==> config.mk <==
export PLATFORM = ihp-sg13g2
export DESIGN_NAME = multicycle_ctrl
export DESIGN_NICKNAME = d
export VERILOG_FILES = /design/src/rtl/multicycle_ctrl_pkg.sv /design/src/rtl/multicycle_ctrl_alu_decoder.sv /design/src/rtl/multicycle_ctrl.sv
export SDC_FILE = /design/constraint.sdc
export NUM_CORES = 1
export LEC_CHECK = 0
export ABC_AREA = 1
export ABC_CLOCK_PERIOD_IN_PS = 2800
export BUFFER_PORTS_ARGS = -buffer_cell sg13g2_buf_4
export CAP_MARGIN = 10
export CORE_AREA = 20 20 83 86
export CTS_CLUSTER_DIAMETER = 30
export CTS_CLUSTER_SIZE = 8
export DETAILED_ROUTE_END_ITERATION = 8
export DIE_AREA = 0 0 103 106
export PLACE_DENSITY = 0.65
export SLEW_MARGIN = 25
export SYNTH_ARGS = -nofsm -noshare
export SYNTH_HDL_FRONTEND = slang
export SYNTH_HIERARCHICAL = 1
export SYNTH_SLANG_ARGS = --single-unit
==> constraint.sdc <==
create_clock -name clk -period 2.8 [get_ports clk]
set_input_delay 0.84 -clock clk [delete_from_list [all_inputs] [get_ports clk]]
set_output_delay 0.84 -clock clk [all_outputs]
set_load 0.1 [all_outputs]
==> src/rtl/multicycle_ctrl_pkg.sv <==
// Shared encodings for the multicycle RV32I main controller: states, opcodes,
// datapath select codes and the ALU decode classes.
package ctrl_pkg;

  typedef enum logic [3:0] {
    FETCH    = 4'd0,
    DECODE   = 4'd1,
    MEMADR   = 4'd2,
    MEMREAD  = 4'd3,
    MEMWB    = 4'd4,
    MEMWRITE = 4'd5,
    EXECR    = 4'd6,
    EXECI    = 4'd7,
    ALUWB    = 4'd8,
    BRANCH   = 4'd9,
    JAL      = 4'd10,
    JALR     = 4'd11,
    JALRLINK = 4'd12,
    UPPER    = 4'd13,
    TRAP     = 4'd14
  } state_t;

  typedef enum logic [1:0] {
    ACLS_ADD    = 2'd0,
    ACLS_BRANCH = 2'd1,
    ACLS_RTYPE  = 2'd2,
    ACLS_ITYPE  = 2'd3
  } alu_class_t;

  localparam logic [6:0] OP_LOAD   = 7'b0000011;
  localparam logic [6:0] OP_STORE  = 7'b0100011;
  localparam logic [6:0] OP_RTYPE  = 7'b0110011;
  localparam logic [6:0] OP_ITYPE  = 7'b0010011;
  localparam logic [6:0] OP_BRANCH = 7'b1100011;
  localparam logic [6:0] OP_JAL    = 7'b1101111;
  localparam logic [6:0] OP_JALR   = 7'b1100111;
  localparam logic [6:0] OP_LUI    = 7'b0110111;
  localparam logic [6:0] OP_AUIPC  = 7'b0010111;

  localparam logic [3:0] ALU_ADD  = 4'b0000;
  localparam logic [3:0] ALU_SUB  = 4'b0001;
  localparam logic [3:0] ALU_AND  = 4'b0010;
  localparam logic [3:0] ALU_OR   = 4'b0011;
  localparam logic [3:0] ALU_XOR  = 4'b0100;
  localparam logic [3:0] ALU_SLT  = 4'b0101;
  localparam logic [3:0] ALU_SLTU = 4'b0110;
  localparam logic [3:0] ALU_SLL  = 4'b0111;
  localparam logic [3:0] ALU_SRL  = 4'b1000;
  localparam logic [3:0] ALU_SRA  = 4'b1001;

  localparam logic [2:0] IMM_I = 3'b000;
  localparam logic [2:0] IMM_S = 3'b001;
  localparam logic [2:0] IMM_B = 3'b010;
  localparam logic [2:0] IMM_J = 3'b011;
  localparam logic [2:0] IMM_U = 3'b100;

  localparam logic [1:0] SRCA_PC    = 2'b00;
  localparam logic [1:0] SRCA_OLDPC = 2'b01;
  localparam logic [1:0] SRCA_RS1   = 2'b10;
  localparam logic [1:0] SRCA_ZERO  = 2'b11;

  localparam logic [1:0] SRCB_RS2  = 2'b00;
  localparam logic [1:0] SRCB_IMM  = 2'b01;
  localparam logic [1:0] SRCB_FOUR = 2'b10;

  localparam logic [1:0] RES_ALUOUT    = 2'b00;
  localparam logic [1:0] RES_DATA      = 2'b01;
  localparam logic [1:0] RES_ALURESULT = 2'b10;

  localparam logic [1:0] CAUSE_NONE    = 2'b00;
  localparam logic [1:0] CAUSE_ILLEGAL = 2'b01;
  localparam logic [1:0] CAUSE_TIMEOUT = 2'b10;

endpackage

==> src/rtl/multicycle_ctrl_alu_decoder.sv <==
// Combinational ALU operation decode from the controller's operation class
// and the instruction funct fields.
module alu_decoder
  import ctrl_pkg::*;
(
  input  alu_class_t  alu_class,
  input  logic [2:0]  funct3,
  input  logic        funct7b5,
  output logic [3:0]  alu_control
);

  always_comb begin
    alu_control = ALU_ADD;
    case (alu_class)
      ACLS_ADD: alu_control = ALU_ADD;
      ACLS_BRANCH: begin
        // beq/bne compare by subtraction; signed and unsigned orderings use slt/sltu
        case (funct3)
          3'b100, 3'b101: alu_control = ALU_SLT;
          3'b110, 3'b111: alu_control = ALU_SLTU;
          default:        alu_control = ALU_SUB;
        endcase
      end
      ACLS_RTYPE, ACLS_ITYPE: begin
        case (funct3)
          3'b000: alu_control = (funct7b5 && alu_class == ACLS_RTYPE) ? ALU_SUB : ALU_ADD;
          3'b001: alu_control = ALU_SLL;
          3'b010: alu_control = ALU_SLT;
          3'b011: alu_control = ALU_SLTU;
          3'b100: alu_control = ALU_XOR;
          3'b101: alu_control = funct7b5 ? ALU_SRA : ALU_SRL;
          3'b110: alu_control = ALU_OR;
          3'b111: alu_control = ALU_AND;
          default: alu_control = ALU_ADD;
        endcase
      end
      default: alu_control = ALU_ADD;
    endcase
  end

endmodule

==> src/rtl/multicycle_ctrl.sv <==
// Moore-style main control FSM for the multicycle RV32I datapath, with a
// mem_req/mem_ready handshake, optional memory timeout and a terminal trap state.
module multicycle_ctrl
  import ctrl_pkg::*;
#(
  parameter int MEM_TIMEOUT = 0,
  parameter int TO_W        = 8
) (
  input  logic       clk,
  input  logic       reset,
  input  logic [6:0] op,
  input  logic [2:0] funct3,
  input  logic       funct7b5,
  input  logic       Zero,
  input  logic       mem_ready,
  output logic       mem_req,
  output logic       MemWrite,
  output logic       AdrSrc,
  output logic       IRWrite,
  output logic       PCWrite,
  output logic       RegWrite,
  output logic [1:0] ResultSrc,
  output logic [1:0] ALUSrcA,
  output logic [1:0] ALUSrcB,
  output logic [2:0] ImmSrc,
  output logic [3:0] ALUControl,
  output logic       trap,
  output logic [1:0] trap_cause,
  output logic [3:0] state
);

  // mem_req is valid from entry into a memory state until the cycle mem_ready
  // is sampled high; the request and its address are held stable meanwhile.
  state_t          state_q, state_d;
  logic [1:0]      cause_q, cause_d;
  logic [TO_W-1:0] to_cnt;
  alu_class_t      alu_class;
  logic            req_raw, wr_raw, irw_raw, pcw_raw, rw_raw;
  logic            timeout_hit;
  logic            br_illegal, br_taken;

  assign timeout_hit = (MEM_TIMEOUT != 0) && req_raw && !mem_ready &&
                       (to_cnt == TO_W'(MEM_TIMEOUT - 1));

  assign br_illegal = (funct3 == 3'b010) || (funct3 == 3'b011);

  always_comb begin
    case (funct3)
      3'b000:                 br_taken = Zero;
      3'b001, 3'b100, 3'b110: br_taken = !Zero;
      3'b101, 3'b111:         br_taken = Zero;
      default:                br_taken = 1'b0;
    endcase
  end

  alu_decoder u_alu_decoder (
    .alu_class   (alu_class),
    .funct3      (funct3),
    .funct7b5    (funct7b5),
    .alu_control (ALUControl)
  );

  always_ff @(posedge clk or posedge reset) begin
    if (reset) begin
      state_q <= FETCH;
      cause_q <= CAUSE_NONE;
      to_cnt  <= '0;
    end else begin
      state_q <= state_d;
      cause_q <= cause_d;
      if (state_d != state_q || mem_ready)
        to_cnt <= '0;
      else if (req_raw && !mem_ready)
        to_cnt <= to_cnt + 1'b1;
    end
  end

  always_comb begin
    state_d   = state_q;
    cause_d   = cause_q;
    req_raw   = 1'b0;
    wr_raw    = 1'b0;
    irw_raw   = 1'b0;
    pcw_raw   = 1'b0;
    rw_raw    = 1'b0;
    AdrSrc    = 1'b0;
    ResultSrc = RES_ALUOUT;
    ALUSrcA   = SRCA_PC;
    ALUSrcB   = SRCB_RS2;
    ImmSrc    = IMM_I;
    alu_class = ACLS_ADD;
    case (state_q)
      FETCH: begin
        req_raw   = 1'b1;
        ALUSrcB   = SRCB_FOUR;
        ResultSrc = RES_ALURESULT;
        if (mem_ready) begin
          irw_raw = 1'b1;
          pcw_raw = 1'b1;
          state_d = DECODE;
        end else if (timeout_hit) begin
          state_d = TRAP;
          cause_d = CAUSE_TIMEOUT;
        end
      end
      DECODE: begin
        ALUSrcA = SRCA_OLDPC;
        ALUSrcB = SRCB_IMM;
        ImmSrc  = (op == OP_JAL) ? IMM_J : IMM_B;
        case (op)
          OP_LOAD, OP_STORE: state_d = MEMADR;
          OP_RTYPE:          state_d = EXECR;
          OP_ITYPE:          state_d = EXECI;
          OP_BRANCH:         state_d = BRANCH;
          OP_JAL:            state_d = JAL;
          OP_JALR:           state_d = JALR;
          OP_LUI, OP_AUIPC:  state_d = UPPER;
          default: begin
            state_d = TRAP;
            cause_d = CAUSE_ILLEGAL;
          end
        endcase
      end
      MEMADR: begin
        ALUSrcA = SRCA_RS1;
        ALUSrcB = SRCB_IMM;
        ImmSrc  = op[5] ? IMM_S : IMM_I;
        state_d = op[5] ? MEMWRITE : MEMREAD;
      end
      MEMREAD, MEMWRITE: begin
        req_raw = 1'b1;
        wr_raw  = (state_q == MEMWRITE);
        AdrSrc  = 1'b1;
        if (mem_ready) begin
          state_d = (state_q == MEMWRITE) ? FETCH : MEMWB;
        end else if (timeout_hit) begin
          state_d = TRAP;
          cause_d = CAUSE_TIMEOUT;
        end
      end
      MEMWB: begin
        ResultSrc = RES_DATA;
        rw_raw    = 1'b1;
        state_d   = FETCH;
      end
      EXECR: begin
        ALUSrcA   = SRCA_RS1;
        alu_class = ACLS_RTYPE;
        state_d   = ALUWB;
      end
      EXECI: begin
        ALUSrcA   = SRCA_RS1;
        ALUSrcB   = SRCB_IMM;
        alu_class = ACLS_ITYPE;
        state_d   = ALUWB;
      end
      ALUWB: begin
        rw_raw  = 1'b1;
        state_d = FETCH;
      end
      BRANCH: begin
        ALUSrcA   = SRCA_RS1;
        alu_class = ACLS_BRANCH;
        if (br_illegal) begin
          state_d = TRAP;
          cause_d = CAUSE_ILLEGAL;
        end else begin
          pcw_raw = br_taken;
          state_d = FETCH;
        end
      end
      JAL: begin
        // ALUOut already holds the target from DECODE; this cycle forms the link
        ALUSrcA = SRCA_OLDPC;
        ALUSrcB = SRCB_FOUR;
        pcw_raw = 1'b1;
        state_d = ALUWB;
      end
      JALR: begin
        ALUSrcA   = SRCA_RS1;
        ALUSrcB   = SRCB_IMM;
        ResultSrc = RES_ALURESULT;
        pcw_raw   = 1'b1;
        state_d   = JALRLINK;
      end
      JALRLINK: begin
        ALUSrcA = SRCA_OLDPC;
        ALUSrcB = SRCB_FOUR;
        state_d = ALUWB;
      end
      UPPER: begin
        ALUSrcA = op[5] ? SRCA_ZERO : SRCA_OLDPC;
        ALUSrcB = SRCB_IMM;
        ImmSrc  = IMM_U;
        state_d = ALUWB;
      end
      TRAP: state_d = TRAP;
      default: state_d = FETCH;
    endcase
  end

  // Enables are gated by reset so an abandoned instruction can never write.
  assign mem_req    = req_raw & ~reset;
  assign MemWrite   = wr_raw  & ~reset;
  assign IRWrite    = irw_raw & ~reset;
  assign PCWrite    = pcw_raw & ~reset;
  assign RegWrite   = rw_raw  & ~reset;
  assign trap       = (state_q == TRAP);
  assign trap_cause = cause_q;
  assign state      = state_q;

endmodule

[Word level (Yosys, flattened, before mapping)]
Index checks and enable logic that the tools add are counted.
Cells by class
  multiplexer cells: 32
  bitwise operators: 6
  reductions and logical operators: 27
  equality and inequality tests: 37
Operators by type and width (count)
  case mux 4 bit (8 select lines): 2
  == test 4 bit, second input constant: 7
  case mux 4 bit (7 select lines): 1
  == test 7 x 6 -> 1 bit, second input constant: 3
  == test 7 bit, second input constant: 3
  OR reduction 2 bit: 9
  == test 4 x 3 -> 1 bit, second input constant: 4
  OR reduction 3 bit: 5
  OR reduction 5 bit: 3
  == test 7 x 5 -> 1 bit, second input constant: 2
  == test 3 bit, second input constant: 4
  2-to-1 mux 4 bit: 3
  case mux 2 bit (2 select lines): 3
  case mux 2 bit (3 select lines): 2
  case mux 4 bit (3 select lines): 1
  2-to-1 mux 1 bit: 11
  case mux 3 bit (3 select lines): 1
  OR reduction 9 bit: 1
  == test 4 x 2 -> 1 bit, second input constant: 2
  inequality test 2 bit, second input constant: 4
  == test 7 x 2 -> 1 bit, second input constant: 1
  == test 3 x 2 -> 1 bit, second input constant: 2
  2-to-1 mux 2 bit: 3
  2-to-1 mux 3 bit: 2
  other kinds (18): 23
Storage, ports and cells
  output and inout port bits: 26
  register bits after elaboration: 6
  word-level logic and storage cells: 104

[Depth between registers and ports, before layout]
Gate-level depths: netlist of the first run.
  depth after elaboration: 7
  mapped depth: 9

[Hierarchy]
The synthesis of the first run kept the hierarchy.
Modules (own cells, without submodules)
  multicycle_ctrl: cells each 110, area an instance 1139.4 um2, times used 1
  alu_decoder: cells each 23, area an instance 192.3 um2, times used 1

[Worst setup path before layout of the first run]
OpenSTA, ideal clock, no wires.
  path kind: register to output
  start point: reg state_q[2], in the netlist state[2]
  end point: out ALUControl[3]
  slack: -266 ps
  arrival: 2226 ps
  stages on the path, launching flop included: 7
  cell sequence: dfrbpq_1 -> inv_4 -> nor2_2 -> inv_1 -> nor2_1 -> inv_4 -> nor4_1
Between the ends
  cells in the longest elaborated chain, start to end: 5
  elaborated cells between the ends (all ways): 10
Ends and longest elaborated chain
  from (decl): line multicycle_ctrl.sv:34  | state_t state_q, state_d;
  from (signal assigned): line multicycle_ctrl.sv:69  | state_q <= state_d;
  == test 4 bit or == test 4 x 3 -> 1 bit (tied branches): line multicycle_ctrl.sv:92  | case (state_q)
  case mux 2 bit (3 select lines) *: line multicycle_ctrl.sv:92
  net alu_class[1]: line multicycle_ctrl.sv:37  | alu_class_t alu_class;
  == test 2 bit: line multicycle_ctrl_alu_decoder.sv:14  | case (alu_class)
  OR reduction 2 bit: line multicycle_ctrl_alu_decoder.sv:14
  case mux 4 bit (3 select lines) *: line multicycle_ctrl_alu_decoder.sv:14
  to (decl): line multicycle_ctrl.sv:26  | output logic [3:0] ALUControl,
The timed path passes the listed nets; every way through them passes the cells marked *.

[Final worst setup path of the first run]
  start point: in op[4]
  end point: out ImmSrc[0]
Between the ends
  cells in the longest elaborated chain, start to end: 3
Ends and longest elaborated chain
  from (decl): line multicycle_ctrl.sv:11  | input logic [6:0] op,
  == test 7 bit: line multicycle_ctrl.sv:109  | ImmSrc = (op == OP_JAL) ? IMM_J : IMM_B;
  2-to-1 mux 1 bit: line multicycle_ctrl.sv:109
  case mux 3 bit (3 select lines): line multicycle_ctrl.sv:92
  to (decl): line multicycle_ctrl.sv:25  | output logic [2:0] ImmSrc,
No other way between the ends.

==> metrics.cfg, run 1 <==
[sta]
hold_violations=0
final.setup.tns_ns=0
setup_violations=0
worstMarginPinSlew_ns=0.274
skew_ns=0.000500
period_needed_ns=2.34
min_period_over_period=0.836
maxSlewViolCount=0
maxSlewHeadroom=0.891
holdWs_ns=0.304
clock.fmax_mhz=427
rsz0062_at_grt=no
drv_fanout=0

[yosys]
synthTopCellsByArea=dfrbpq_1 18%, nand2_1 15%, nor2_1 8.7%, nand3_1 8.2%, o21ai_1 6.8%
synth_top_area_frac=0.184
syn_nets=148
yosysUniqueCellTypes=22
syn_inst=133
netlist_area_sq_mm=0.00133
ys_ff_latch=5
synth_flop_cell=dfrbpq_1
avgSynthCellArea_sq_um=10.0
synth_top_cell_by_area=dfrbpq_1
synth_seq_area_share=0.184
yosys_warnings=4

[power]
clkPwrFrac=0.039
pwr-share-seq=0.162
combinationalPowerShare=0.799
switching_power_w=0.000639
p_leak_nw=126
p_int_w=0.000363
swShare=0.638
p_per_area_mw_per_mm2=518
max-vdd-ir-drop_uv=7490
total_power_w=0.00100

[global_routing]
grt_first_pass_wirelength_um=5690
grt_max_degree=9
grt_usage=0.0464
antenna_found_initial=0
grt_overflow_total=0
grt_pass1_vias=932

[cells_and_area]
layout_commonest_cell=buf_4
layout_common_cells=39 x buf_4, 28 x nand2_1, 16 x inv_1, 16 x nor2_1, 12 x nand3_1
diodes=0
nets=191
syn2layout_area_growth_pct=45.2
finalInstanceArea_sq_mm=0.00193
layout-drive-gt1-share=0.377
fin_cells=175

[drt]
vias=904
drt_first_pass_iters=4
drtIter0Drc=69
ant_nets=0
viasPerCell=5.17
drc=0
routedWlPerCell_um=20.4
wl_um=3570

[flow_run]
cap_violations=0

[min_path]
min-delay-start=trap_cause[0]$_DFFE_PP0P_
hold_end=trap_cause[0]$_DFFE_PP0P_
hp-class=reg2reg
hold_depth=1

[critical_path]
critPathSlowestCell=buf_4
ff2ff_setup_slack_ns=1.74
rr_worst_depth=6
r2r_start=state[0]$_DFFE_PP0P_
path_max_fanout=2
cpPeakStageDelay_ns=0.19
required_ns=1.96
cp-start-kind=input port
timing.critical_path.mode_cell=buf_4
cp.depth=7
critical_path_class=in2out
critical_path_buf_inv_count=3
endpoint_kind=output pin
cp.arrival_ns=1.50
worstPathCellList=buf_4, inv_1, nand3_1, nor2b_1, nand2_1, o21ai_1, buf_4
rr_endpoint=state[2]$_DFFE_PP0P_
critPathTopFamily=buffers and inverters

[floorplan]
nWellTaps=0
start_util=0.353
dieArea_sq_mm=0.0109
coreArea_sq_mm=0.00377
fp-row-count=16
ios=41
die_x_um=103
die_h_um=106

[clock_network]
cts-htree-levels=1
cts_tree=built
clk_pin_slew_ns=0.03
clockBufferDepth=2
post_cts_resized=0
postCtsHoldBufs=0
clkLatencyLatePin_ns=0.14
root_buffer=buf_2
postCtsSetupBuffers=0
cts_made_buffers=3
cts_sinks=5

[place]
dp.cells=171
hpwl_um=3180
dpl-instance-area_sq_mm=0.00190
portBuffers=39
place_congestion=0.556

[run_status]
outcome=completed

[synthesized netlist by cell type (3+ instances only)]
cell type / n
inv_4: 6
nand2_2: 7
a21oi_1: 8
nand2b_1: 3
dfrbpq_1: 5
inv_1: 15
o21ai_1: 10
nor2b_1: 3
nor2b_2: 3
nor2_1: 16
nand2_1: 28
nand3_1: 12
nor2_2: 5
[worst max path at each step]
stage                         startpoint         end  slack (ns)
global placement                   op[4]   ImmSrc[0]        0.49
floorplan           state[3]$_DFFE_PP0P_  ALUSrcA[1]        0.02
finish                             op[4]   ImmSrc[0]        0.46
detailed placement                 op[4]   ImmSrc[0]        0.46
global route                       op[4]   ImmSrc[0]        0.40
CTS                                op[4]   ImmSrc[0]        0.46
[through the flow]
step           utilization  setup slack [ns]
6_report             0.513             0.459
5_1_grt              0.513             0.399
4_1_cts              0.513             0.465
3_5_place_dp         0.504             0.464
3_3_place_gp         0.504             0.488
2_1_floorplan            -            0.0164
[state kept, by name, indices dropped and copies added, names as in the netlist]
register,count
trap_cause,1
state,4
[layout make-up]
class,instances,area (sq um)
fill,253,1840
multi-input combinational,104,929
timing repair buffer,39,566
sequential,5,245
inverter,22,154
clock buffer,3,27.2
tie,1,7.26
clock inverter,1,5.44
[cell families (layout without fill, tap and decap cells)]
logic type             Yosys count  count (layout)  share of synthesized area
XOR/XNOR                         1               1                     0.0109
flip-flops                       5               5                      0.184
buffers and inverters           23              65                      0.121
other                            1               1                    0.00545
AO/OA/AOI/OAI                   19              19                      0.134
AND/OR/NAND/NOR                 84              84                      0.545
[power groups by stage]
stage	clock, W	combinational (W)	sequential, W
2_1_floorplan	0	0.000526	0.000235
3_3_place_gp	0	0.000804	0.000162
3_5_place_dp	0	0.000806	0.000163
4_1_cts	0.0000406	0.000808	0.000163
5_1_grt	0.0000458	0.000843	0.000166
6_report	0.0000394	0.000800	0.000162
[layer usage]
metal   vias to the layer above  global-route usage  routed length (um)
Metal1                      508                   -                   -
Metal2                      386               0.132                2080
Metal3                       10              0.0642                1460
Metal4                        0                   0                  32
Metal5                        -                   0                   0
Note: power is estimated with default switching activity, not from simulation.
==> run 2, diff against run 1 <==
- ABC_AREA: 1 -> 0
- ABC_CLOCK_PERIOD_IN_PS: 2800 -> 2340
- PLACE_DENSITY: 0.65 -> 0.73
- clock period: 2.8 -> 2.34 ns (I/O delays scaled with it)
==> run 2 against run 1 <==
Utilization increased by 9.1 points. Global-route usage increased by 1.1 points. Sequential share of layout area down 1.6 points. Via count is 24% higher. Synthesized area is 23% higher. Synthesized cell count up 9.8%. Die area did not move. Largest power group unchanged.
==> metrics.cfg, run 2 <==
[run_status]
outcome=completed

[floorplan]
ios=41
die_x_um=103
coreArea_sq_mm=0.00377
nWellTaps=0
start_util=0.433
fp-row-count=16
die_h_um=106
dieArea_sq_mm=0.0109

[power]
max-vdd-ir-drop_uv=3290
p_leak_nw=105
p_per_area_mw_per_mm2=609

[clock_network]
postCtsHoldBufs=0
post_cts_resized=0
root_buffer=buf_2
clk_pin_slew_ns=0.03
cts-htree-levels=1
cts_tree=built
clockBufferDepth=2
clkLatencyLatePin_ns=0.14
cts_sinks=5
postCtsSetupBuffers=0
cts_made_buffers=3

[min_path]
hp-class=reg2reg
hold_depth=1

[global_routing]
grt_overflow_total=0
antenna_found_initial=0
grt_first_pass_wirelength_um=7130
grt_usage=0.0576
grt_pass1_vias=1131
grt_max_degree=9

[sta]
maxSlewViolCount=0
setup_ws_ns=0.191
maxSlewHeadroom=0.913
min_period_over_period=0.918
worstMarginPinSlew_ns=0.218
clock.fmax_mhz=465
rsz0062_at_grt=no
drv_fanout=0
hold_violations=0
skew_ns=0.00218
period_needed_ns=2.15
setup_violations=0

[drt]
wl_um=4510
drt_first_pass_iters=4
dr_wl_metal3_um=1850
routedWlPerCell_um=23.4
viasPerCell=5.81
drc=0
dr_wl_metal4_um=56
vias=1122
drtIter0Drc=100
ant_nets=0
wl_metal2_um=2610

[yosys]
synthTopCellsByCount=20 x nor2_1, 11 x inv_1, 11 x nand2_1, 11 x o21ai_1, 9 x a21oi_1
syn_nets=161
synth_seq_area_share=0.150
ys_ff_latch=5
synth_flop_cell=dfrbpq_1
avgSynthCellArea_sq_um=11.2
netlist_area_sq_mm=0.00163
synth.most_common_cell=nor2_1
synth_top_cell_by_area=dfrbpq_1
yosys_warnings=4
yosysUniqueCellTypes=33
synthTopCellsByArea=dfrbpq_1 15%, nor2_1 8.9%, o21ai_1 6.1%, a21oi_1 5.0%, nand2_1 4.9%
syn_inst=146
synth_top_area_frac=0.150

[cells_and_area]
diodes=0
nets=209
syn2layout_area_growth_pct=39.4
layout_common_cells=39 x buf_4, 19 x nor2_1, 12 x buf_1
layout_commonest_cell=buf_4
utilization=0.603
largest_register_ffs=4
layout-drive-gt1-share=0.311

[place]
hpwl_um=3930
place_congestion=0.550
portBuffers=39
place_ws_ns=0.188

[critical_path]
endpoint_kind=output pin
required_ns=1.64
path_max_fanout=6
rr_worst_depth=8
critical_path_class=in2out
cp-start-kind=input port
cp.arrival_ns=1.45

[flow_run]
cap_violations=0

==> run 2: changes by cell type after synthesis, sizes merged, moves of 6 or more <==
cell and delta:
buf +9, inv -11, nand2 -24, nand3 -6, nor3 +7
==> run 2: final cells by class <==
cell class,count,area [sq um]
clock buffers,3,27.2
repair buffers,53,671
clock inverters,1,5.44
fillers,240,1500
flip-flops and latches,5,252
inverters,11,61.7
multi-input cells,119,1250
tie cells,1,7.26
==> run 2: final timing paths <==
kind / end / slack [ns] / startpoint
worst max-delay path: PCWrite / 0.19 / funct3[0]
worst min register to register: trap_cause[0]$_DFFE_PP0P_ / 0.33 / trap_cause[0]$_DFFE_PP0P_
min in group asynchronous: state[3]$_DFFE_PP0P_ / 0.91 / reset
worst max register to register: state[3]$_DFFE_PP0P_ / 0.92 / state[0]$_DFFE_PP0P_
max in group asynchronous: trap_cause[0]$_DFFE_PP0P_ / 1.41 / reset
worst min-delay path: trap_cause[0]$_DFFE_PP0P_ / 0.33 / trap_cause[0]$_DFFE_PP0P_
==> run 2: cell families (layout without fill, tap and decap cells) <==
kind of cell / count (synthesis) / count (layout) / synth area share
AND/OR/NAND/NOR: 79 / 79 / 0.447
AO/OA/AOI/OAI: 30 / 30 / 0.187
buffers and inverters: 21 / 68 / 0.117
XOR/XNOR: 7 / 7 / 0.0622
flip-flops: 5 / 5 / 0.150
multiplexers: 3 / 3 / 0.0333
other: 1 / 1 / 0.00444
==> run 2: metrics by stage <==
step,instances,hold WS [ns],area [sq um],setup TNS (ns),power [W]
2_1_floorplan,146,0.603,1710,-0.0430,0.00110
3_3_place_gp,189,0.311,2240,0,0.00133
3_5_place_dp,189,0.317,2240,0,0.00134
4_1_cts,193,0.330,2280,0,0.00139
5_1_grt,193,0.348,2280,0,0.00146
6_report,193,0.327,2280,0,0.00139
==> run 2: worst max-delay path, cell delays in order <==
cell and delay [ns]:
buf_4 0.07, xnor2_1 0.10, or4_1 0.17, nand3b_1 0.05
a22oi_1 0.08, nor3_2 0.08, buf_4 0.18
==> run 2: where the power goes <==
part           switching [W]  internal, W  total [W]
Clock              0.0000196    0.0000264  0.0000460
Combinational       0.000805     0.000339    0.00114
Sequential         0.0000314     0.000165   0.000196
==> run 2: metal layers <==
layer   global-route usage  part of all wire  vias to the layer above
Metal5                   0                 0                        -
Metal4                   0             0.012                        0
Metal3              0.0810              0.41                       14
Metal2               0.162              0.58                      509
Metal1                   -                 -                      599
==> run 3, diff against run 2 <==
- ABC_CLOCK_PERIOD_IN_PS: 2340 -> 2100
- SETUP_SLACK_MARGIN: unset -> 0.02
- clock period: 2.34 -> 2.1 ns (I/O delays scaled with it)
==> run 3 against run 2 <==
Die area did not move. Final cell count is 1.0% lower. Global-route usage increased by 0.15 points. Sequential power is 16% higher. Sequential cell count unchanged. Combinational power rose by 12%. Critical path depth decreased by 1. Critical path type unchanged. Critical endpoint is now ImmSrc[0]. Largest cell class unchanged.
==> metrics.cfg, run 3 (same netlist as run 2, synthesis figures left out) <==
[floorplan]
die_x_um=103
ios=41
start_util=0.433
fp-row-count=16
nWellTaps=0
dieArea_sq_mm=0.0109
die_h_um=106
coreArea_sq_mm=0.00377

[clock_network]
clkLatencyLatePin_ns=0.15
cts_sinks=5
clk_pin_slew_ns=0.03
root_buffer=buf_2
cts_made_buffers=3
cts_tree=built
clockBufferDepth=2
cts-htree-levels=1

[sta]
period_needed_ns=1.98
drv_fanout=0
maxSlewHeadroom=0.919
setup_violations=0
rsz0062_at_grt=no
clock.fmax_mhz=505
maxSlewViolCount=0
hold_violations=0
skew_ns=0.00581
min_period_over_period=0.944
worstMarginPinSlew_ns=0.203

[place]
place_congestion=0.541
dp.cells=187
hpwl_um=3850
portBuffers=39
dpl-instance-area_sq_mm=0.00224

[drt]
routedWlPerCell_um=24.0
drt_first_pass_iters=4
drtIter0Drc=68
wl_um=4580
ant_nets=0
drc=0
viasPerCell=6.16
vias=1177

[power]
max-vdd-ir-drop_uv=4030
p_leak_nw=106
p_per_area_mw_per_mm2=685
total_power_w=0.00156

[cells_and_area]
largest_register_ffs=4
diodes=0
multiInputGateArea_sq_mm=0.00126
n_fill_cell=225
fin_cells=191
layout_common_cells=38 x buf_4, 18 x nor2_1, 12 x buf_1
finalInstanceArea_sq_mm=0.00228
layout_commonest_cell=buf_4
regArea_sq_um=252
syn2layout_area_growth_pct=39.7
nets=207
layout-drive-gt1-share=0.314

[critical_path]
cpPeakStageDelay_ns=0.21
critPathSlowestCell=buf_4
critical_path_class=in2out
critPathTopFamily=simple AND/OR/NAND/NOR gates
rr_endpoint=state[2]$_DFFE_PP0P_
cp-start-kind=input port
cp.arrival_ns=1.35
ff2ff_setup_slack_ns=0.84
worstPathCellList=buf_4, nand2_1, nor4_2, a21oi_1, nor4_2, buf_4
critical_path_buf_inv_count=2
rr_worst_depth=6
required_ns=1.47
path_max_fanout=2
endpoint_kind=output pin
r2r_start=state[1]$_DFFE_PP0P_

[global_routing]
grt_use_metal3=0.0882
metal2_usage=0.157
grt_first_pass_wirelength_um=7260
grt_pass1_vias=1168
busiest_layer=Metal2
antenna_found_initial=0
metal4_usage=0.00184
grt_usage=0.0591
grt_overflow_total=0
grt_max_degree=9

[min_path]
min-delay-start=trap_cause[0]$_DFFE_PP0P_
hold_depth=1
hold_end=trap_cause[0]$_DFFE_PP0P_
hp-class=reg2reg

[flow_run]
cap_violations=0

[run_status]
outcome=completed

[run 3: per-layer routing]
layer	share of wire	wire length [um]
Metal3	0.46	2080
Metal4	0.034	155
Metal2	0.51	2330
Metal5	0.0013	6
[run 3: worst max path at each step]
| stage | startpoint | end | slack (ns) | depth (start not counted) |
|---|---|---|---|---|
| floorplan | op[0] | ImmSrc[0] | -0.12 | 4 |
| global route | funct3[0] | PCWrite | 0.03 | 7 |
| finish | op[0] | ImmSrc[0] | 0.12 | 6 |
| global placement | funct3[0] | PCWrite | 0.1 | 7 |
| CTS | funct3[0] | PCWrite | 0.09 | 7 |
| detailed placement | funct3[0] | PCWrite | 0.09 | 7 |
[run 3: repair_timing]
item / in CTS / in global routing
resized for setup: 0 / 1
hold endpoints to repair: 0 / 0
setup buffers: 0 / 0
hold buffers: 0 / 0
setup endpoints to repair: 0 / 1
[run 3: area by class of cell]
class,instances,area share
Clock buffer,3,0.0119
Tie cell,1,0.00318
Clock inverter,1,0.00239
Inverter,11,0.0286
Timing Repair Buffer,51,0.290
Sequential cell,5,0.111
Multi-Input combinational cell,119,0.553
[run 3: power breakdown]
group | total [W] | internal, W | switching (W)
combinational | 0.00128 | 0.000378 | 0.000903
sequential | 0.000227 | 0.000184 | 0.0000430
clock | 0.0000550 | 0.0000295 | 0.0000254
[run 3: through the flow]
step                hold slack [ns]  setup TNS [ns]  utilization  setup slack, ns
finish                        0.328               0        0.604            0.119
global route                  0.344               0        0.604           0.0274
CTS                           0.335               0        0.602           0.0860
detailed placement            0.320               0        0.593           0.0919
global placement              0.317               0        0.593           0.0988
floorplan                     0.610          -0.391            -           -0.122
[run 3: worst register-to-register path, stage delays in order (launching register included)]
cell and delay (ns):
dfrbpq_2 0.23, buf_1 0.15, nor2_1 0.19, nand2_1 0.19, nor3_1 0.23, nor2_1 0.08
a22oi_1 0.07
